==> config.mk <==
export PLATFORM = ihp-sg13g2
export DESIGN_NAME = decode_stage_flat
export DESIGN_NICKNAME = d
export VERILOG_FILES = /design/src/rtl/core_pkg.sv /design/src/rtl/decode_stage_if.sv /design/src/rtl/imm_gen.sv /design/src/rtl/decode_stage.sv /design/src/flat_wrapper.sv
export SDC_FILE = /design/constraint.sdc
export NUM_CORES = 1
export LEC_CHECK = 0
export BUFFER_PORTS_ARGS = -buffer_cell sg13g2_buf_2
export CORE_UTILIZATION = 35
export DETAILED_ROUTE_END_ITERATION = 12
export HOLD_SLACK_MARGIN = 0.03
export PLACE_DENSITY = 0.6
export SYNTH_ARGS = -nofsm -noshare
export SYNTH_HDL_FRONTEND = slang
export SYNTH_SLANG_ARGS = --single-unit
==> constraint.sdc <==
create_clock -name clk -period 2.3 [get_ports clk]
set_input_delay 0.23 -clock clk [delete_from_list [all_inputs] [get_ports clk]]
set_output_delay 0.23 -clock clk [all_outputs]
set_load 0.05 [all_outputs]
==> src/rtl/core_pkg.sv <==
// Shared decode/ALU definitions: opcodes, funct codes, immediate kinds and the
// registered issue bundle handed to the execute stage.
package core_pkg;

    localparam int unsigned CoreXlen = 32;
    localparam int unsigned CoreNreg = 32;

    localparam logic [6:0] OpcOp    = 7'b0110011;
    localparam logic [6:0] OpcOpImm = 7'b0010011;
    localparam logic [6:0] OpcLoad  = 7'b0000011;
    localparam logic [6:0] OpcStore = 7'b0100011;
    localparam logic [6:0] OpcLui   = 7'b0110111;
    localparam logic [6:0] OpcAuipc = 7'b0010111;

    localparam logic [2:0] F3Add  = 3'b000;
    localparam logic [2:0] F3Sll  = 3'b001;
    localparam logic [2:0] F3Srx  = 3'b101;
    localparam logic [6:0] F7Zero = 7'b0000000;

    typedef enum logic [1:0] {ImmI, ImmS, ImmU} imm_type_e;

    typedef struct packed {
        logic [CoreXlen-1:0] op1;
        logic [CoreXlen-1:0] op2;
        logic [6:0]          opcode;
        logic [2:0]          funct3;
        logic [6:0]          funct7;
        logic [6:0]          orig_opcode;
        logic [4:0]          rd;
        logic                wen;
        logic [CoreXlen-1:0] store_data;
        logic [CoreXlen-1:0] pc;
        logic                illegal;
    } dec_bundle_t;

endpackage

==> src/rtl/decode_stage_if.sv <==
// Fetch-side and execute-side handshakes of the decode stage.
// slave: the decode stage; master: its fetch/execute neighbours.
interface decode_stage_if #(
    parameter int unsigned XLEN = 32
);
    logic            if_valid;
    logic            if_ready;
    logic [31:0]     if_instr;
    logic [XLEN-1:0] if_pc;

    logic            ex_valid;
    logic            ex_ready;
    logic [XLEN-1:0] ex_op1;
    logic [XLEN-1:0] ex_op2;
    logic [6:0]      ex_opcode;
    logic [2:0]      ex_funct3;
    logic [6:0]      ex_funct7;
    logic [6:0]      ex_orig_opcode;
    logic [4:0]      ex_rd;
    logic            ex_wen;
    logic [XLEN-1:0] ex_store_data;
    logic [XLEN-1:0] ex_pc;
    logic            ex_illegal;

    modport slave (
        input  if_valid, if_instr, if_pc, ex_ready,
        output if_ready, ex_valid, ex_op1, ex_op2, ex_opcode, ex_funct3, ex_funct7,
               ex_orig_opcode, ex_rd, ex_wen, ex_store_data, ex_pc, ex_illegal
    );

    modport master (
        output if_valid, if_instr, if_pc, ex_ready,
        input  if_ready, ex_valid, ex_op1, ex_op2, ex_opcode, ex_funct3, ex_funct7,
               ex_orig_opcode, ex_rd, ex_wen, ex_store_data, ex_pc, ex_illegal
    );
endinterface

==> src/rtl/imm_gen.sv <==
// Combinational immediate generator: I/S/U immediates sign-extended to XLEN.
module imm_gen
    import core_pkg::*;
#(
    parameter int unsigned XLEN = CoreXlen
) (
    input  logic [31:0]     instr,
    input  imm_type_e       imm_type,
    output logic [XLEN-1:0] imm
);
    logic unused_opc;
    assign unused_opc = ^instr[6:0];

    always_comb begin
        case (imm_type)
            ImmS:    imm = XLEN'($signed({instr[31:25], instr[11:7]}));
            ImmU:    imm = XLEN'($signed({instr[31:12], 12'b0}));
            default: imm = XLEN'($signed(instr[31:20]));
        endcase
    end
endmodule

==> src/rtl/decode_stage.sv <==
// Decode and operand-issue stage feeding the ALU. Define DECODE_FORWARD_EN to
// enable EX/MEM forwarding (load-use stall only); otherwise any RAW match stalls.
module decode_stage
    import core_pkg::*;
#(
    parameter int unsigned XLEN = CoreXlen,
    parameter int unsigned NREG = CoreNreg,
    localparam int unsigned RegAw = $clog2(NREG)
) (
    input  logic             clk,
    input  logic             rst_n,
    decode_stage_if.slave    bus,
    output logic [RegAw-1:0] rf_rs1_addr,
    output logic [RegAw-1:0] rf_rs2_addr,
    input  logic [XLEN-1:0]  rf_rs1_data,
    input  logic [XLEN-1:0]  rf_rs2_data,
    input  logic             fw_ex_wen,
    input  logic [RegAw-1:0] fw_ex_rd,
    input  logic [XLEN-1:0]  fw_ex_data,
    input  logic             fw_ex_is_load,
    input  logic             fw_mem_wen,
    input  logic [RegAw-1:0] fw_mem_rd,
    input  logic [XLEN-1:0]  fw_mem_data,
    input  logic             flush
);
    logic [6:0]       opc;
    logic [2:0]       f3;
    logic [6:0]       f7;
    logic [RegAw-1:0] rs1, rs2, rd;

    assign opc = bus.if_instr[6:0];
    assign rd  = bus.if_instr[11:7];
    assign f3  = bus.if_instr[14:12];
    assign rs1 = bus.if_instr[19:15];
    assign rs2 = bus.if_instr[24:20];
    assign f7  = bus.if_instr[31:25];

    assign rf_rs1_addr = rs1;
    assign rf_rs2_addr = rs2;

    logic use1, use2;
    always_comb begin
        use1 = 1'b0;
        use2 = 1'b0;
        case (opc)
            OpcOp, OpcStore:   begin use1 = 1'b1; use2 = 1'b1; end
            OpcOpImm, OpcLoad: use1 = 1'b1;
            default:           ;
        endcase
    end

    // A hit already implies rd != 0, so x0 never matches a producer.
    logic ex_hit1, ex_hit2, mem_hit1, mem_hit2;
    assign ex_hit1  = fw_ex_wen && (fw_ex_rd != '0) && (fw_ex_rd == rs1);
    assign ex_hit2  = fw_ex_wen && (fw_ex_rd != '0) && (fw_ex_rd == rs2);
    assign mem_hit1 = fw_mem_wen && (fw_mem_rd != '0) && (fw_mem_rd == rs1);
    assign mem_hit2 = fw_mem_wen && (fw_mem_rd != '0) && (fw_mem_rd == rs2);

    logic            stall;
    logic [XLEN-1:0] rs1_val, rs2_val;

`ifdef DECODE_FORWARD_EN
    assign stall = fw_ex_is_load && ((use1 && ex_hit1) || (use2 && ex_hit2));

    always_comb begin
        if (rs1 == '0)    rs1_val = '0;
        else if (ex_hit1)  rs1_val = fw_ex_data;
        else if (mem_hit1) rs1_val = fw_mem_data;
        else               rs1_val = rf_rs1_data;
        if (rs2 == '0)    rs2_val = '0;
        else if (ex_hit2)  rs2_val = fw_ex_data;
        else if (mem_hit2) rs2_val = fw_mem_data;
        else               rs2_val = rf_rs2_data;
    end
`else
    assign stall = (use1 && (ex_hit1 || mem_hit1)) || (use2 && (ex_hit2 || mem_hit2));
    assign rs1_val = (rs1 == '0) ? '0 : rf_rs1_data;
    assign rs2_val = (rs2 == '0) ? '0 : rf_rs2_data;

    logic unused_fw;
    assign unused_fw = ^{fw_ex_data, fw_mem_data, fw_ex_is_load};
`endif

    imm_type_e       imm_type;
    logic [XLEN-1:0] imm;

    always_comb begin
        case (opc)
            OpcStore:        imm_type = ImmS;
            OpcLui, OpcAuipc: imm_type = ImmU;
            default:         imm_type = ImmI;
        endcase
    end

    imm_gen #(.XLEN(XLEN)) u_imm_gen (
        .instr    (bus.if_instr),
        .imm_type (imm_type),
        .imm      (imm)
    );

    // Memory and upper-immediate forms collapse onto an OPIMM add.
    dec_bundle_t dec;
    logic        wen_raw;
    always_comb begin
        dec             = '0;
        dec.opcode      = OpcOpImm;
        dec.funct3      = F3Add;
        dec.funct7      = F7Zero;
        dec.orig_opcode = opc;
        dec.rd          = rd;
        dec.pc          = bus.if_pc;
        wen_raw         = 1'b0;
        case (opc)
            OpcOp: begin
                dec.op1    = rs1_val;
                dec.op2    = rs2_val;
                dec.opcode = OpcOp;
                dec.funct3 = f3;
                dec.funct7 = f7;
                wen_raw    = 1'b1;
            end
            OpcOpImm: begin
                dec.op1    = rs1_val;
                dec.op2    = imm;
                dec.funct3 = f3;
                dec.funct7 = (f3 == F3Sll || f3 == F3Srx) ? f7 : F7Zero;
                wen_raw    = 1'b1;
            end
            OpcLoad: begin
                dec.op1 = rs1_val;
                dec.op2 = imm;
                wen_raw = 1'b1;
            end
            OpcStore: begin
                dec.op1        = rs1_val;
                dec.op2        = imm;
                dec.store_data = rs2_val;
            end
            OpcLui: begin
                dec.op2 = imm;
                wen_raw = 1'b1;
            end
            OpcAuipc: begin
                dec.op1 = bus.if_pc;
                dec.op2 = imm;
                wen_raw = 1'b1;
            end
            default: dec.illegal = 1'b1;
        endcase
        dec.wen = wen_raw && (rd != '0);
    end

    logic        valid_q;
    dec_bundle_t bundle_q;
    logic        slot_free, take;

    assign slot_free    = !valid_q || bus.ex_ready;
    assign bus.if_ready = slot_free && !stall && !flush;
    assign take         = bus.if_valid && bus.if_ready;

    always_ff @(posedge clk or negedge rst_n) begin
        if (!rst_n) begin
            valid_q  <= 1'b0;
            bundle_q <= '0;
        end else begin
            if (flush)          valid_q <= 1'b0;
            else if (slot_free) valid_q <= take;
            if (take)           bundle_q <= dec;
        end
    end

    assign bus.ex_valid       = valid_q;
    assign bus.ex_op1         = bundle_q.op1;
    assign bus.ex_op2         = bundle_q.op2;
    assign bus.ex_opcode      = bundle_q.opcode;
    assign bus.ex_funct3      = bundle_q.funct3;
    assign bus.ex_funct7      = bundle_q.funct7;
    assign bus.ex_orig_opcode = bundle_q.orig_opcode;
    assign bus.ex_rd          = bundle_q.rd;
    assign bus.ex_wen         = bundle_q.wen;
    assign bus.ex_store_data  = bundle_q.store_data;
    assign bus.ex_pc          = bundle_q.pc;
    assign bus.ex_illegal     = bundle_q.illegal;
endmodule

==> src/flat_wrapper.sv <==
// flat-port wrapper written by rule: the top's interface ports become plain ports
module decode_stage_flat import core_pkg::*;
#(
    parameter int unsigned XLEN = CoreXlen,
    parameter int unsigned NREG = CoreNreg,
    localparam int unsigned RegAw = $clog2(NREG)
)
  (clk, rst_n, rf_rs1_addr, rf_rs2_addr, rf_rs1_data, rf_rs2_data, fw_ex_wen, fw_ex_rd, fw_ex_data, fw_ex_is_load, fw_mem_wen, fw_mem_rd, fw_mem_data, flush, bus_if_valid, bus_if_instr, bus_if_pc, bus_ex_ready, bus_if_ready, bus_ex_valid, bus_ex_op1, bus_ex_op2, bus_ex_opcode, bus_ex_funct3, bus_ex_funct7, bus_ex_orig_opcode, bus_ex_rd, bus_ex_wen, bus_ex_store_data, bus_ex_pc, bus_ex_illegal);
  decode_stage_if #(.XLEN(XLEN)) bus_i ();
  input  logic clk;
  input  logic rst_n;
  output logic [RegAw-1:0] rf_rs1_addr;
  output logic [RegAw-1:0] rf_rs2_addr;
  input  logic [XLEN-1:0] rf_rs1_data;
  input  logic [XLEN-1:0] rf_rs2_data;
  input  logic fw_ex_wen;
  input  logic [RegAw-1:0] fw_ex_rd;
  input  logic [XLEN-1:0] fw_ex_data;
  input  logic fw_ex_is_load;
  input  logic fw_mem_wen;
  input  logic [RegAw-1:0] fw_mem_rd;
  input  logic [XLEN-1:0] fw_mem_data;
  input  logic flush;
  input wire logic [$bits(bus_i.if_valid)-1:0] bus_if_valid;
  input wire logic [$bits(bus_i.if_instr)-1:0] bus_if_instr;
  input wire logic [$bits(bus_i.if_pc)-1:0] bus_if_pc;
  input wire logic [$bits(bus_i.ex_ready)-1:0] bus_ex_ready;
  output wire logic [$bits(bus_i.if_ready)-1:0] bus_if_ready;
  output wire logic [$bits(bus_i.ex_valid)-1:0] bus_ex_valid;
  output wire logic [$bits(bus_i.ex_op1)-1:0] bus_ex_op1;
  output wire logic [$bits(bus_i.ex_op2)-1:0] bus_ex_op2;
  output wire logic [$bits(bus_i.ex_opcode)-1:0] bus_ex_opcode;
  output wire logic [$bits(bus_i.ex_funct3)-1:0] bus_ex_funct3;
  output wire logic [$bits(bus_i.ex_funct7)-1:0] bus_ex_funct7;
  output wire logic [$bits(bus_i.ex_orig_opcode)-1:0] bus_ex_orig_opcode;
  output wire logic [$bits(bus_i.ex_rd)-1:0] bus_ex_rd;
  output wire logic [$bits(bus_i.ex_wen)-1:0] bus_ex_wen;
  output wire logic [$bits(bus_i.ex_store_data)-1:0] bus_ex_store_data;
  output wire logic [$bits(bus_i.ex_pc)-1:0] bus_ex_pc;
  output wire logic [$bits(bus_i.ex_illegal)-1:0] bus_ex_illegal;
  assign bus_i.if_valid = bus_if_valid;
  assign bus_i.if_instr = bus_if_instr;
  assign bus_i.if_pc = bus_if_pc;
  assign bus_i.ex_ready = bus_ex_ready;
  assign bus_if_ready = bus_i.if_ready;
  assign bus_ex_valid = bus_i.ex_valid;
  assign bus_ex_op1 = bus_i.ex_op1;
  assign bus_ex_op2 = bus_i.ex_op2;
  assign bus_ex_opcode = bus_i.ex_opcode;
  assign bus_ex_funct3 = bus_i.ex_funct3;
  assign bus_ex_funct7 = bus_i.ex_funct7;
  assign bus_ex_orig_opcode = bus_i.ex_orig_opcode;
  assign bus_ex_rd = bus_i.ex_rd;
  assign bus_ex_wen = bus_i.ex_wen;
  assign bus_ex_store_data = bus_i.ex_store_data;
  assign bus_ex_pc = bus_i.ex_pc;
  assign bus_ex_illegal = bus_i.ex_illegal;
  decode_stage #(.XLEN(XLEN), .NREG(NREG)) u_core (.clk(clk), .rst_n(rst_n), .bus(bus_i), .rf_rs1_addr(rf_rs1_addr), .rf_rs2_addr(rf_rs2_addr), .rf_rs1_data(rf_rs1_data), .rf_rs2_data(rf_rs2_data), .fw_ex_wen(fw_ex_wen), .fw_ex_rd(fw_ex_rd), .fw_ex_data(fw_ex_data), .fw_ex_is_load(fw_ex_is_load), .fw_mem_wen(fw_mem_wen), .fw_mem_rd(fw_mem_rd), .fw_mem_data(fw_mem_data), .flush(flush));
endmodule
==> ihp-sg13g2_excerpts/config.mk <==
# Some lines of ihp-sg13g2/config.mk
# A value set with ?= is a default, which the design's own settings replace.
export DONT_USE_CELLS += \
sg13g2_lgcp_1 \
sg13g2_sighold \
sg13g2_slgcp_1 \
sg13g2_dfrbp_2
export IO_PLACER_V ?= Metal2
export IO_PLACER_H ?= Metal3
export CORE_MARGIN ?= 17.5
export PLACE_DENSITY ?= 0.65
export MIN_ROUTING_LAYER    ?= Metal2
export MAX_ROUTING_LAYER    ?= Metal5
==> ihp-sg13g2_excerpts/tech.lef <==
# Some lines of ihp-sg13g2/lef/sg13g2_tech.lef
LAYER Metal2
  TYPE ROUTING ;
  DIRECTION VERTICAL ;
  PITCH 0.48 ;
  WIDTH 0.20 ;
END Metal2
LAYER Metal3
  TYPE ROUTING ;
  DIRECTION HORIZONTAL ;
  PITCH 0.42 ;
  WIDTH 0.20 ;
END Metal3
LAYER Metal4
  TYPE ROUTING ;
  DIRECTION VERTICAL ;
  PITCH 0.48 ;
  WIDTH 0.20 ;
END Metal4
LAYER Metal5
  TYPE ROUTING ;
  DIRECTION HORIZONTAL ;
  PITCH 0.42 ;
  WIDTH 0.20 ;
END Metal5
# Some lines of ihp-sg13g2/lef/sg13g2_stdcell.lef
SITE CoreSite
  CLASS CORE ;
  SIZE 0.48 BY 3.78 ;
END CoreSite
==> ihp-sg13g2_excerpts/setRC.tcl <==
# Some lines of ihp-sg13g2/setRC.tcl
# kohm/um and pF/um, for estimates until the routed wires are extracted.
set_layer_rc -layer Metal2 -resistance 2.53519E-03 -capacitance 1.69121E-04
set_layer_rc -layer Metal3 -resistance 1.54329E-03 -capacitance 1.82832E-04
set_layer_rc -layer Metal4 -resistance 6.31424E-04 -capacitance 1.66454E-04
set_layer_rc -layer Metal5 -resistance 6.84051E-04 -capacitance 8.57431E-05
set_wire_rc -signal -resistance 2.07259E-03 -capacitance 1.73072E-04
set_wire_rc -clock -resistance 2.48603E-03 -capacitance 1.44812E-04
==> ihp-sg13g2_excerpts/cells.lib <==
/* Parts of the Liberty data used for synthesis and timing (excerpt, values as in the source). It
   holds, for a selection of cell families, the type with the most instances after synthesis of run
   1. It also covers part of the worst setup path after synthesis of run 1. Delay tables are given
   for some arcs of that path. Where several tables fit an arc's edges, the slowest sets its delay;
   tables that set no delay on this path are left out. Other cells, attributes and tables are
   omitted. */
/* ihp-sg13g2/lib/sg13g2_stdcell_typ_1p20V_25C.lib */
library (sg13g2_stdcell_typ_1p20V_25C) {
  delay_model : table_lookup;
  capacitive_load_unit (1,pf);
  leakage_power_unit : "1pW";
  time_unit : "1ns";
  voltage_unit : "1V";
  nom_temperature : 25;
  nom_voltage : 1.2;
  operating_conditions (sg13g2_stdcell_typ_1p20V_25C) {
    process : 1;
    temperature : 25;
    voltage : 1.2;
  }
  lu_table_template (TIMING_DELAY_7x7ds1) {
    variable_1 : input_net_transition;
    variable_2 : total_output_net_capacitance;
  }
  cell (sg13g2_buf_8) {
    area : 23.5872;
    pin (X) {
      direction : "output";
      function : "A";
      max_capacitance : 2.4;
      timing () {
        related_pin : "A";
        timing_sense : positive_unate;
        timing_type : combinational;
        cell_fall (TIMING_DELAY_7x7ds1) {
          index_1 ("0.0186, 0.0966, 0.174, 0.3294, 0.6408, 1.263, 2.5074");
          index_2 ("0.001, 0.1872, 0.312, 0.5184, 0.864, 1.44, 2.4");
          values ( \
            "0.0630408, 0.128584, 0.164302, 0.222447, 0.319423, 0.480942, 0.749679", \
            "0.100198, 0.166951, 0.202729, 0.260967, 0.357986, 0.519298, 0.787991", \
            "0.124937, 0.193854, 0.229647, 0.287936, 0.384826, 0.546217, 0.814808", \
            "0.160674, 0.234479, 0.270332, 0.328381, 0.425315, 0.58644, 0.855168", \
            "0.209615, 0.292884, 0.329405, 0.386781, 0.483137, 0.643491, 0.912004", \
            "0.270826, 0.368124, 0.405768, 0.465241, 0.5607, 0.720198, 0.98756", \
            "0.347584, 0.465706, 0.509064, 0.569767, 0.666411, 0.82741, 1.09411" \
          );
        }
      }
    }
    pin (A) {
      direction : "input";
      capacitance : 0.00856578;
    }
  }
  cell (sg13g2_dfrbpq_1) {
    area : 48.9888;
    cell_leakage_power : 510.516;
    pin (Q) {
      direction : "output";
      function : "IQ";
      max_capacitance : 0.3;
    }
    pin (CLK) {
      direction : "input";
      capacitance : 0.00276968;
    }
    pin (D) {
      direction : "input";
      capacitance : 0.00141962;
    }
    pin (RESET_B) {
      direction : "input";
      capacitance : 0.00508666;
    }
    ff (IQ,IQN) {
      clear : "RESET_B'";
      clocked_on : "CLK";
      next_state : "D";
    }
  }
  cell (sg13g2_mux2_1) {
    area : 18.144;
    cell_leakage_power : 246.339;
    pin (X) {
      direction : "output";
      function : "(!S*A0)+(S*A1)";
      max_capacitance : 0.3;
      timing () {
        related_pin : "S";
        timing_sense : negative_unate;
        timing_type : combinational;
        when : "(A0 * !A1)";
        cell_fall (TIMING_DELAY_7x7ds1) {
          index_1 ("0.0186, 0.0966, 0.174, 0.3294, 0.6408, 1.263, 2.5074");
          index_2 ("0.001, 0.0234, 0.039, 0.0648, 0.108, 0.18, 0.3");
          values ( \
            "0.138607, 0.204684, 0.240811, 0.299048, 0.395457, 0.555442, 0.821987", \
            "0.171992, 0.237997, 0.274246, 0.332492, 0.428918, 0.58914, 0.855724", \
            "0.193266, 0.259153, 0.295551, 0.353757, 0.450214, 0.610351, 0.876965", \
            "0.223782, 0.289763, 0.326061, 0.384371, 0.480781, 0.640974, 0.90745", \
            "0.268417, 0.334422, 0.370815, 0.429111, 0.525507, 0.685743, 0.952196", \
            "0.330238, 0.396961, 0.433315, 0.491585, 0.588106, 0.748273, 1.01484", \
            "0.412935, 0.481315, 0.517845, 0.576458, 0.672935, 0.833431, 1.0999" \
          );
        }
      }
    }
    pin (A0) {
      direction : "input";
      capacitance : 0.00278055;
    }
    pin (A1) {
      direction : "input";
      capacitance : 0.00288461;
    }
    pin (S) {
      direction : "input";
      capacitance : 0.00505031;
    }
  }
  cell (sg13g2_nand3_1) {
    area : 9.072;
    cell_leakage_power : 87.1848;
    pin (Y) {
      direction : "output";
      function : "!(A*B*C)";
      max_capacitance : 0.3;
    }
    pin (A) {
      direction : "input";
      capacitance : 0.00287977;
    }
    pin (B) {
      direction : "input";
      capacitance : 0.00300949;
    }
    pin (C) {
      direction : "input";
      capacitance : 0.00297917;
    }
  }
  cell (sg13g2_nor3_2) {
    area : 16.3296;
    pin (Y) {
      direction : "output";
      function : "!(A+B+C)";
      max_capacitance : 0.6;
      timing () {
        related_pin : "B";
        timing_sense : negative_unate;
        timing_type : combinational;
        cell_rise (TIMING_DELAY_7x7ds1) {
          index_1 ("0.0186, 0.0966, 0.174, 0.3294, 0.6408, 1.263, 2.5074");
          index_2 ("0.001, 0.0468, 0.078, 0.1296, 0.216, 0.36, 0.6");
          values ( \
            "0.0646975, 0.269395, 0.406645, 0.633352, 1.01275, 1.64505, 2.69874", \
            "0.0892436, 0.298488, 0.43628, 0.663492, 1.04352, 1.67575, 2.72967", \
            "0.103805, 0.324675, 0.46273, 0.689967, 1.07028, 1.70316, 2.75697", \
            "0.121817, 0.374676, 0.516109, 0.744561, 1.12484, 1.75806, 2.81241", \
            "0.144463, 0.459076, 0.61494, 0.853322, 1.23753, 1.87139, 2.92623", \
            "0.178861, 0.584793, 0.771326, 1.04058, 1.44919, 2.09473, 3.1501", \
            "0.233236, 0.762208, 1.00207, 1.33103, 1.8054, 2.50736, 3.5984" \
          );
        }
      }
    }
    pin (A) {
      direction : "input";
      capacitance : 0.00575969;
    }
    pin (B) {
      direction : "input";
      capacitance : 0.0057518;
    }
    pin (C) {
      direction : "input";
      capacitance : 0.00557185;
    }
  }
}
== Use of the excerpt's cells after synthesis of run 1 ==
Instances and area
  dfrbpq_1: count 155, area 7593.3 um2
  mux2_1: count 153, area 2776.0 um2
  nand3_1: count 50, area 453.6 um2
  buf_8: count 3, area 70.8 um2
  nor3_2: count 2, area 32.7 um2
  other types (25): count 294, area 3338.9 um2
  total: count 657, area 14265.2 um2

== Cell delays on the worst setup path before layout of run 1 ==
Ideal clock, no wire load.
Launch
  path type: in2reg
  arrival at the input port: 0.2300 ns
Arc by arc
  or2_1: timing arc A->X, edge in and out rise->rise, input slew 0.0000 ns, fanout 1, output load 0.0087 pF, arc delay 0.0702 ns
  buf_8: timing arc A->X, edge in and out rise->rise, input slew 0.0454 ns, fanout 6, output load 0.0230 pF, arc delay 0.0775 ns
  nor3_2: timing arc B->Y, edge in and out rise->fall, input slew 0.0262 ns, fanout 1, output load 0.0084 pF, arc delay 0.0375 ns
  buf_8: timing arc A->X, edge in and out fall->fall, input slew 0.0290 ns, fanout 9, output load 0.0242 pF, arc delay 0.0762 ns
  nand4_1: timing arc A->Y, edge in and out fall->rise, input slew 0.0250 ns, fanout 1, output load 0.0031 pF, arc delay 0.0355 ns
  nand4_1: timing arc D->Y, edge in and out rise->fall, input slew 0.0398 ns, fanout 2, output load 0.0088 pF, arc delay 0.1524 ns
  nor3_2: timing arc B->Y, edge in and out fall->rise, input slew 0.1357 ns, fanout 2, output load 0.0260 pF, arc delay 0.2142 ns
  buf_8: timing arc A->X, edge in and out rise->rise, input slew 0.2026 ns, fanout 10, output load 0.1122 pF, arc delay 0.1707 ns
  buf_16: timing arc A->X, edge in and out rise->rise, input slew 0.0732 ns, fanout 10, output load 0.0510 pF, arc delay 0.0923 ns
  mux2_1: timing arc S->X, edge in and out rise->fall, input slew 0.0290 ns, fanout 1, output load 0.0014 pF, arc delay 0.1443 ns
At the end point
  arrival: 1.3008 ns
  data required time: 2.1766 ns
  setup slack: 0.8758 ns

==> metrics.txt, run 1 <==
Cell Pwr Density 421 nW/um^2; diode count 0; Worst Skew 0.00308 ns; Crit path largest cell delay 0.35 ns; Detail Route Antenna Nets 0; Clock transition at path regs 0.03 ns; Top delay family on crit path buffers and inverters; total congestion overflow 0; largest buffer count on any clock path 3; drt first pass iters 4; top post-synthesis cells by area dfrbpq_1 (53%), mux2_1 (19%), buf_16 (5.1%); Worst Hold Class input port to flop; Worst setup EP type flop; Num CTS Buffers 49; min Tclk post-route 1.94 ns; tap cells 0; pre-CTS setup slack 0.296 ns; Metal4 Track Usage GR 0.356%; Worst Path Max Fanout 8; wire length per cell 35.7 microns; largest net degree at the start of global routing 17; Tot GR Track Use 8.84%; fin. max-slew vios 0; CTS tree built; CP startpoint kind input port; share of layout cells above drive strength 1 36.4%; final setup fails 0; CTS Root Cell buf_8; Synth area leader dfrbpq_1; DRC Markers 0; Synth top area share 53.2%; Starting Density 35.3%; chip height 237 microns; period utilization 84.5%; Die Area 56100 sq um; setup TNS 0 ns; Rows 53; drt via density 5.87; max-cap viol count 0; Worst Path Class, Setup input port to flop; clk sinks 155; slack of the critical path 0.357 ns; count leader, synth dfrbpq_1; cts repair resizes 0; Slew headroom 85.5%; status finished, violations left; first-pass GRT wire length 54700 microns; Mean Syn Cell Area 21.7 sq um; Ports 381; Ys Warns 1; H-tree depth 5; failing checks max-fanout violations; Distinct cells, synth 30; Layout area overhead 29.9%; Worst VDD drop 0.00942 V; core area 40400 sq um; clock latency on the worst-skew pair 0.37 ns; Main synth FF type dfrbpq_1; dpl hpwl 31200 microns; Slew @ Worst Pin 0.364 ns; LEAKAGE 1500 nW; RSZ-0062 raised after global routing false; synthesized area 14300 sq um; Syn Inst Count 657; WL final 38300 microns; vias in the first global route 6980; synth cell count leaders dfrbpq_1 (155), mux2_1 (153), nand3_1 (50); Yosys reg bits 155; 1st-iter DRT viols 317; Critical Path RT 2.55 ns; Final Wtd Congestion 0.577; CP max stage cell dlygate4sd3_1; antenna violations before repair 0; Layout Nets 1281; part of the Yosys area used for sequential elements 53.2%; layer with the highest usage Metal2; GRT Metal2 Usage 21.2%; crit path DAT 2.19 ns; grt Metal3 use 14.4%; max-fanout violation count 1; Final Hold Viols 0; fmax 515 MHz; I/O Buffers 312; vias 6307; Die Width 237 microns; Buf/Inv on CP 4; crit-path cells dlygate4sd3_1, buf_2, or2_1, nor3_2, nand4_1, nand4_1, nor3_2, buf_2, buf_1, mux2_1
## worst register-to-register path: cells and delay by family (launching register included)
kind / cells / stage delay, ns
and+or+nand+nor: 3 / 0.52
DFF: 1 / 0.17
buffers and inverters: 2 / 0.49
muxes: 1 / 0.21
## through the flow
step / utilization [%] / instance area, sq um / cells / power [mW] / hold WS (ns)
floorplan: - / 14300 / 659 / 4.51 / 0.327
global route: 45.9 / 18500 / 1074 / 8.04 / 0.0326
detailed placement: 41.6 / 16800 / 1007 / 4.82 / 0.309
finish: 45.9 / 18500 / 1074 / 7.79 / 0.0597
global placement: 41.6 / 16800 / 1007 / 4.81 / 0.308
CTS: 45.3 / 18300 / 1061 / 7.83 / 0.0308
## worst paths after layout
check	startpoint	end	slack (ns)	depth (start not counted)
worst max-delay path	bus_if_instr[3]	u_core.bus.ex_op1[24]$_DFFE_PN0P_	0.36	10
worst min-delay path	bus_if_pc[31]	u_core.bus.ex_pc[31]$_DFFE_PN0P_	0.06	2
worst max register to register	u_core.bus.ex_valid$_DFFE_PN0P_	u_core.bus.ex_op1[24]$_DFFE_PN0P_	0.80	6
worst min register to register	u_core.bus.ex_pc[18]$_DFFE_PN0P_	u_core.bus.ex_pc[18]$_DFFE_PN0P_	0.31	1
max in group asynchronous	rst_n	u_core.bus.ex_orig_opcode[4]$_DFFE_PN0P_	1.50	4
min in group asynchronous	rst_n	u_core.bus.ex_op1[2]$_DFFE_PN0P_	0.12	1
## area by class of cell
type / instances / area, sq um
clock buffer: 49 / 1500
sequential: 155 / 7590
tie: 3 / 21.8
inverter: 45 / 247
timing repair buffer: 425 / 3850
clock inverter: 5 / 27.2
multi-input combinational: 392 / 5280
fill: 2381 / 21900
## state kept, by name (all words and copies together), names as in the netlist
register,cells
u_core.bus.ex_op1,32
u_core.bus.ex_op2,32
u_core.bus.ex_pc,32
u_core.bus.ex_store_data,32
u_core.bus.ex_funct7,7
u_core.bus.ex_orig_opcode,7
u_core.bus.ex_rd,5
u_core.bus.ex_funct3,3
u_core.bus.ex_opcode,2
u_core.bus.ex_illegal,1
u_core.bus.ex_valid,1
u_core.bus.ex_wen,1
## placed cells by master, fill, tap and decap left out, types with 4 or more instances in the layout
cell type	synthesis	layout
xor2_1	15	15
nand2b_1	5	5
mux2_1	153	153
nor4_1	5	5
and4_1	29	29
dlygate4sd3_1	0	13
buf_8	3	35
a21oi_1	12	12
o21ai_1	7	7
nand4_1	5	5
dfrbpq_1	155	155
and2_1	4	4
inv_1	44	49
a22oi_1	37	37
buf_16	16	16
nand2_1	31	31
buf_2	9	329
nand3_1	50	50
xnor2_1	5	5
nor2b_1	6	6
nor2_1	13	13
buf_1	36	78
nor3_1	4	4
## layer usage
layer / up-vias / routed length, microns
Metal3: 101 / 17100
Metal2: 2946 / 20100
Metal5: - / 0
Metal4: 0 / 1110
Metal1: 3260 / -
## cells by family after synthesis
logic type                after synthesis  synth area share [%]
and+or+nand+nor                       162                  11.4
DFF                                   155                  53.2
muxes                                 153                  19.5
buffers and inverters                 109                  9.72
AOI/OAI and AO/OA                      57                  4.12
xor gates and xnor gates               20                  2.04
other                                   1                0.0509
## where the power goes
group	total [mW]	switching [mW]	internal [mW]
Sequential	3.89	0.0532	3.84
Clock	3.00	0.932	2.07
Combinational	0.902	0.555	0.347
Total	7.79	1.54	6.25
## timing repair
action	in CTS	in global routing
hold buffers	0	13
setup buffers	0	0
endpoints found under the hold margin	0	13
setup endpoints to repair	0	0
Note: power is estimated with default switching activity, not from simulation.
==> inputs of run 2 (changes only) <==
--- a/config.mk
+++ b/config.mk
@@ -9,7 +9,7 @@
 export CORE_UTILIZATION = 35
 export DETAILED_ROUTE_END_ITERATION = 12
 export HOLD_SLACK_MARGIN = 0.03
-export PLACE_DENSITY = 0.6
+export PLACE_DENSITY = 0.63
 export SYNTH_ARGS = -nofsm -noshare
 export SYNTH_HDL_FRONTEND = slang
 export SYNTH_SLANG_ARGS = --single-unit
==> constraint.sdc (replaced) <==
create_clock -name clk -period 1.7 [get_ports clk]
set_input_delay 0.17 -clock clk [delete_from_list [all_inputs] [get_ports clk]]
set_output_delay 0.17 -clock clk [all_outputs]
set_load 0.05 [all_outputs]
==> run 2 against run 1 <==
The flow still finishes with violations (max-fanout violations). Utilization up 2.1 points. Critical endpoint is now bus_if_ready. Clock skew increased by 0.0020 ns. Worst setup slack worse by 0.29 ns. Hold slack lost 0.00089 ns. Register-to-register slack worse by 0.44 ns. Total power up 36%. Final area is 4.5% higher. Sequential share of layout area down 1.8 points. Highest routed layer is now Metal5. Sequential cell count is the same. Clock power increased by 35%.
==> metrics.txt, run 2 (synthesis gave the netlist of run 1 again) <==
period utilization 95.9%; Final Hold Viols 0 (unchanged); Ports 381 (unchanged); CTS tree built; Slew @ Worst Pin 0.335 ns (-0.0287 ns); Tot GR Track Use 8.94% (+0.096 points); Cell Count, Final, Fillers Out 1132 (+5.4%); dpl hpwl 31600 microns (+1.4%); crit-path cells dlygate4sd3_1, buf_2, nand2_2, nor3_2, nand4_1, o21ai_1, nor2_1, buf_2; vias 6508 (+3.2%); WL final 39000 microns (+1.7%); Worst setup EP type output pin; Starting Density 35.3% (unchanged); clock latency on the worst-skew pair 0.37 ns (about the same); wire length per cell 34.4 microns (-3.5%); drt first pass iters 4 (unchanged); fmax 613 MHz; I/O Buffers 312 (unchanged); chip height 237 microns (unchanged); Layout area overhead 35.7%; most frequent cells in the layout buf_2 (329), dfrbpq_1 (155), mux2_1 (153), buf_1 (96), nand3_1 (50); Die Width 237 microns (unchanged); Worst Hold Class input port to flop; RSZ-0062 raised after global routing false; crit path DAT 1.46 ns (-0.73 ns); most common cell after layout, fill and taps aside buf_2; Int Pwr 8.52 mW (+36%); 1st-iter DRT viols 423 (+33%); DRC Markers 0 (unchanged); failing checks max-fanout violations; CP startpoint kind input port; Layout Nets 1339 (+4.5%); status finished, violations left; Comb pwr share 12.1% (+0.5 points); Top delay family on crit path buffers and inverters; slack of the critical path 0.0694 ns (-0.288 ns); antenna violations before repair 0 (unchanged); setup TNS 0 ns (unchanged); drt via density 5.75 (-2.1%); power share of the clock group 38.2% (-0.3 points); Rows 53 (unchanged); share of layout cells above drive strength 1 35.3% (-1.1 points); CP max stage cell dlygate4sd3_1; placed insts 1033 (+2.6%); Crit path largest cell delay 0.34 ns (about the same); final instance area 19400 sq um (+4.5%); total power 10.6 mW (+36%); Clock transition at path regs 0.03 ns (about the same); Cell Pwr Density 548 nW/um^2 (+30%); fin. max-slew vios 0 (unchanged); Die Area 56100 sq um (unchanged); Num CTS Buffers 49 (unchanged); total congestion overflow 0 (unchanged); clk sinks 155 (unchanged); tap cells 0 (unchanged); pre-CTS setup slack -0.0248 ns (-0.320 ns); final setup fails 0 (unchanged); Slew headroom 86.6% (+1.1 points); LEAKAGE 1460 nW (-2.3%); Final Util 48.0% (+2.1 points); largest buffer count on any clock path 3 (unchanged); H-tree depth 5 (unchanged); max-fanout violation count 1 (unchanged); min Tclk post-route 1.63 ns; max-cap viol count 0 (unchanged); core area 40400 sq um (unchanged); vias in the first global route 7012 (+0.46%); Worst VDD drop 0.0151 V (+60%); CTS Root Cell buf_8; sequential share of power 49.6% (-0.3 points); Detail Route Antenna Nets 0 (unchanged); Fin Hold WS 0.0588 ns (-0.000895 ns); Final Wtd Congestion 0.561 (-2.7%); Worst Skew 0.00507 ns (+0.00198 ns); Critical Path RT 1.53 ns (-1.02 ns); Buf/Inv on CP 3 (-1); crit-path most repeated cell buf_2; diode count 0 (unchanged); first-pass GRT wire length 55500 microns (+1.4%); Sw Share 19.8% (+0.021 points); Worst Path Class, Setup input port to output pin; switching power 2.10 mW (+36%); Worst Path Max Fanout 6 (-2); largest net degree at the start of global routing 17 (unchanged); Placed Area 17100 sq um (+1.9%)
-- run 2: power groups by stage --
stage                     combinational, mW  clock [mW]  sequential, mW
after floorplan                       0.435           0            5.66
after global placement                 1.22           0            5.31
after detailed placement               1.23           0            5.31
after CTS                              1.29        4.11            5.27
after global routing                   1.36        4.29            5.28
final                                  1.29        4.06            5.27
-- run 2: path summary, 6_finish.rpt --
| check | start | slack, ns | end | cells past startpoint |
|---|---|---|---|---|
| setup / recovery | bus_if_instr[0] | 0.07 | bus_if_ready | 8 |
| hold / removal | bus_if_instr[2] | 0.06 | u_core.bus.ex_orig_opcode[2]$_DFFE_PN0P_ | 2 |
| setup reg to reg | u_core.bus.ex_valid$_DFFE_PN0P_ | 0.36 | u_core.bus.ex_pc[3]$_DFFE_PN0P_ | 7 |
| hold reg to reg | u_core.bus.ex_store_data[17]$_DFFE_PN0P_ | 0.31 | u_core.bus.ex_store_data[17]$_DFFE_PN0P_ | 1 |
| max in group asynchronous | rst_n | 1.03 | u_core.bus.ex_store_data[2]$_DFFE_PN0P_ | 4 |
| min in group asynchronous | rst_n | 0.07 | u_core.bus.ex_pc[14]$_DFFE_PN0P_ | 1 |
-- run 2: layout make-up --
cell class | count | area (sq um)
Clock inverter | 5 | 27.2
Tie cell | 3 | 21.8
Clock buffer | 49 | 1500
Fill cell | 2319 | 21000
Multi-Input combinational cell | 392 | 5280
Sequential cell | 155 | 7590
Inverter | 45 | 247
Timing Repair Buffer | 483 | 4690
-- run 2: timing repair --
action	in CTS	in global routing
gates resized for setup	0	1
endpoints found under the hold margin	44	0
setup buffers	0	1
hold buffers	44	0
endpoints found under the setup margin	0	23
-- run 2: layer usage --
metal / track usage (%) / routed length, microns / up-vias
Metal1: - / - / 3375
Metal2: 22.0 / 20500 / 2999
Metal4: 0.147 / 1270 / 2
Metal5: 0 / 6 / -
Metal3: 14.3 / 17200 / 132
-- run 2: worst reg2reg max path, stage by stage, from the launching register on --
cell and delay (ns):
dfrbpq_1 0.19, nand2b_1 0.07, nand4_1 0.16, nor3_2 0.24
buf_8 0.15, buf_8 0.09, buf_2 0.13, mux2_1 0.19
==> inputs of run 3 (changes only) <==
--- a/config.mk
+++ b/config.mk
@@ -7,6 +7,7 @@
 export LEC_CHECK = 0
 export BUFFER_PORTS_ARGS = -buffer_cell sg13g2_buf_2
 export CORE_UTILIZATION = 35
+export CTS_BUF_LIST = sg13g2_buf_2 sg13g2_buf_4 sg13g2_buf_8
 export DETAILED_ROUTE_END_ITERATION = 12
 export HOLD_SLACK_MARGIN = 0.03
 export PLACE_DENSITY = 0.63
==> run 3 against run 2 <==
The run still ends with max-fanout violations unresolved. Via count fell by 3.3%. Critical path depth grew 1. Worst setup slack improved by 0.21 ns. Critical path type is now input port to flop.
==> metrics.txt, run 3 (synthesis gave the netlist of run 1 again) <==
Hold EP u_core.bus.ex_orig_opcode[6]$_DFFE_PN0P_; Crit path largest cell delay 0.25 ns (-0.09 ns); max-fanout violation count 1 (unchanged); LEAKAGE 1500 nW (+2.6%); Num CTS Buffers 49 (unchanged); total power 9.76 mW (-8.1%); CP max stage cell nand3_1; CTS Root Cell buf_8; dpl hpwl 31600 microns (unchanged); Worst Path Class, Setup input port to flop; final setup fails 0 (unchanged); Worst Skew 0.00329 ns (-0.00178 ns); Buf/Inv on CP 4 (+1); crit-path most repeated cell buf_1; diode count 0 (unchanged); setup slack, reg-to-reg 0.33 ns (-0.03 ns); Worst VDD drop 0.0122 V (-19%); crit-path cells buf_2, or2_1, nor3_2, buf_1, buf_1, nand3_1, buf_1, nand3_1, mux2_1; Die Area 56100 sq um (unchanged); Hold Startpoint bus_if_instr[6]; cts hold-fix bufs 0 (-100%); antenna violations before repair 0 (unchanged); Post-CTS Setup Inserts 0 (unchanged); Layout Nets 1294 (-3.4%); clock latency on the worst-skew pair 0.30 ns (-0.07 ns); share of layout cells above drive strength 1 36.6% (+1.3 points); slack of the critical path 0.277 ns (+0.207 ns); reg-to-reg endpoint u_core.bus.ex_op2[7]$_DFFE_PN0P_; Top delay family on crit path simple AND/OR/NAND/NOR gates; WL final 38300 microns (-1.7%); Die Width 237 microns (unchanged); Rows 53 (unchanged); total congestion overflow 0 (unchanged); CTS tree built; vias 6291 (-3.3%); Final Wtd Congestion 0.561 (unchanged); Worst setup EP type flop; status finished, violations left; Tot GR Track Use 8.76% (-0.18 points); 1st-iter DRT viols 427 (+0.95%); drt first pass iters 6 (+2); cts repair resizes 0 (unchanged); RSZ-0062 raised after global routing false; CP startpoint kind input port; I/O Buffers 312 (unchanged); worst r2r src u_core.bus.ex_valid$_DFFE_PN0P_; period utilization 83.7% (-12 points); fmax 703 MHz (+15%); max-cap viol count 0 (unchanged); pre-CTS setup slack -0.0248 ns (unchanged); core area 40400 sq um (unchanged); failing checks max-fanout violations; largest net degree at the start of global routing 17 (unchanged); Cell Pwr Density 534 nW/um^2 (-2.7%); Final Hold Viols 0 (unchanged); wire length per cell 35.2 microns (+2.4%); Starting Density 35.3% (unchanged); first-pass GRT wire length 54300 microns (-2.3%); Critical Path RT 1.88 ns (+0.35 ns); Slew @ Worst Pin 0.338 ns (+0.00301 ns); drt via density 5.79 (+0.67%); largest buffer count on any clock path 3 (unchanged); FILL cells 2409 (+3.9%); register area 7590 sq um (unchanged); min Tclk post-route 1.42 ns (-0.207 ns); fin. max-slew vios 0 (unchanged); vias in the first global route 6867 (-2.1%); DRC Markers 0 (unchanged); Clock transition at path regs 0.03 ns (about the same); Layout area overhead 28.2%; Worst Path Max Fanout 8 (+2); Slew headroom 86.5% (-0.12 points); Worst Hold Class input port to flop; most common cell after layout, fill and taps aside buf_2; H-tree depth 5 (unchanged); Detail Route Antenna Nets 0 (unchanged); Multi-input gate area 5280 sq um (unchanged); clk sinks 155 (unchanged); tap cells 0 (unchanged); crit path DAT 1.61 ns (+0.15 ns); most frequent cells in the layout buf_2 (328), dfrbpq_1 (155), mux2_1 (153), buf_1 (97), buf_8 (59); chip height 237 microns (unchanged); Worst Hold Path Cells 2 (unchanged); setup TNS 0 ns (unchanged); R2R depth 6 (-1); Ports 381 (unchanged)
==> run 3: worst max-delay path by stage <==
stage               startpoint                             endpoint  slack, ns  depth (start not counted)
6_report       bus_if_instr[6]    u_core.bus.ex_op2[14]$_DFFE_PN0P_       0.28                          9
5_1_grt        bus_if_instr[6]    u_core.bus.ex_op2[30]$_DFFE_PN0P_       0.17                          9
4_1_cts        bus_if_instr[6]    u_core.bus.ex_op2[14]$_DFFE_PN0P_       0.30                          9
3_5_place_dp   bus_if_instr[6]    u_core.bus.ex_op2[12]$_DFFE_PN0P_      -0.02                          9
3_3_place_gp   bus_if_instr[6]    u_core.bus.ex_op2[30]$_DFFE_PN0P_       0.03                          9
2_1_floorplan  bus_if_instr[6]  u_core.bus.ex_funct3[0]$_DFFE_PN0P_       0.34                         10
==> run 3: area by class of cell <==
type | count | share of cell area (%)
tie cells | 3 | 0.119
repair buffers | 438 | 21.7
clock buffers | 49 | 6.32
clock inverters | 5 | 0.149
inverters | 45 | 1.35
flip-flops and latches | 155 | 41.5
multi-input cells | 392 | 28.9
==> run 3: per-layer routing <==
layer / part of all wire (%) / GRT usage (%) / up-vias / wire length (microns)
Metal1: - / - / 3281 / -
Metal2: 53 / 21.4 / 2900 / 20400
Metal3: 44 / 14.2 / 105 / 16900
Metal4: 2.2 / 0.194 / 5 / 852
Metal5: 0.31 / 0 / - / 119
==> run 3: report_power, final <==
part / switching, mW / internal [mW]
clock network: 1.15 / 2.12
logic: 0.751 / 0.470
registers: 0.0731 / 5.20
total: 1.97 / 7.78
==> run 3: metrics by stage <==
step                      instance area [sq um]  util, %  cells  hold WS [ns]
after global routing                      18300     45.3   1087        0.0329
after global placement                    17100     42.3   1033         0.308
after detailed placement                  17100     42.3   1033         0.309
final                                     18300     45.3   1087        0.0667
after floorplan                           14300        -    659         0.267
after CTS                                 18300     45.3   1087        0.0368
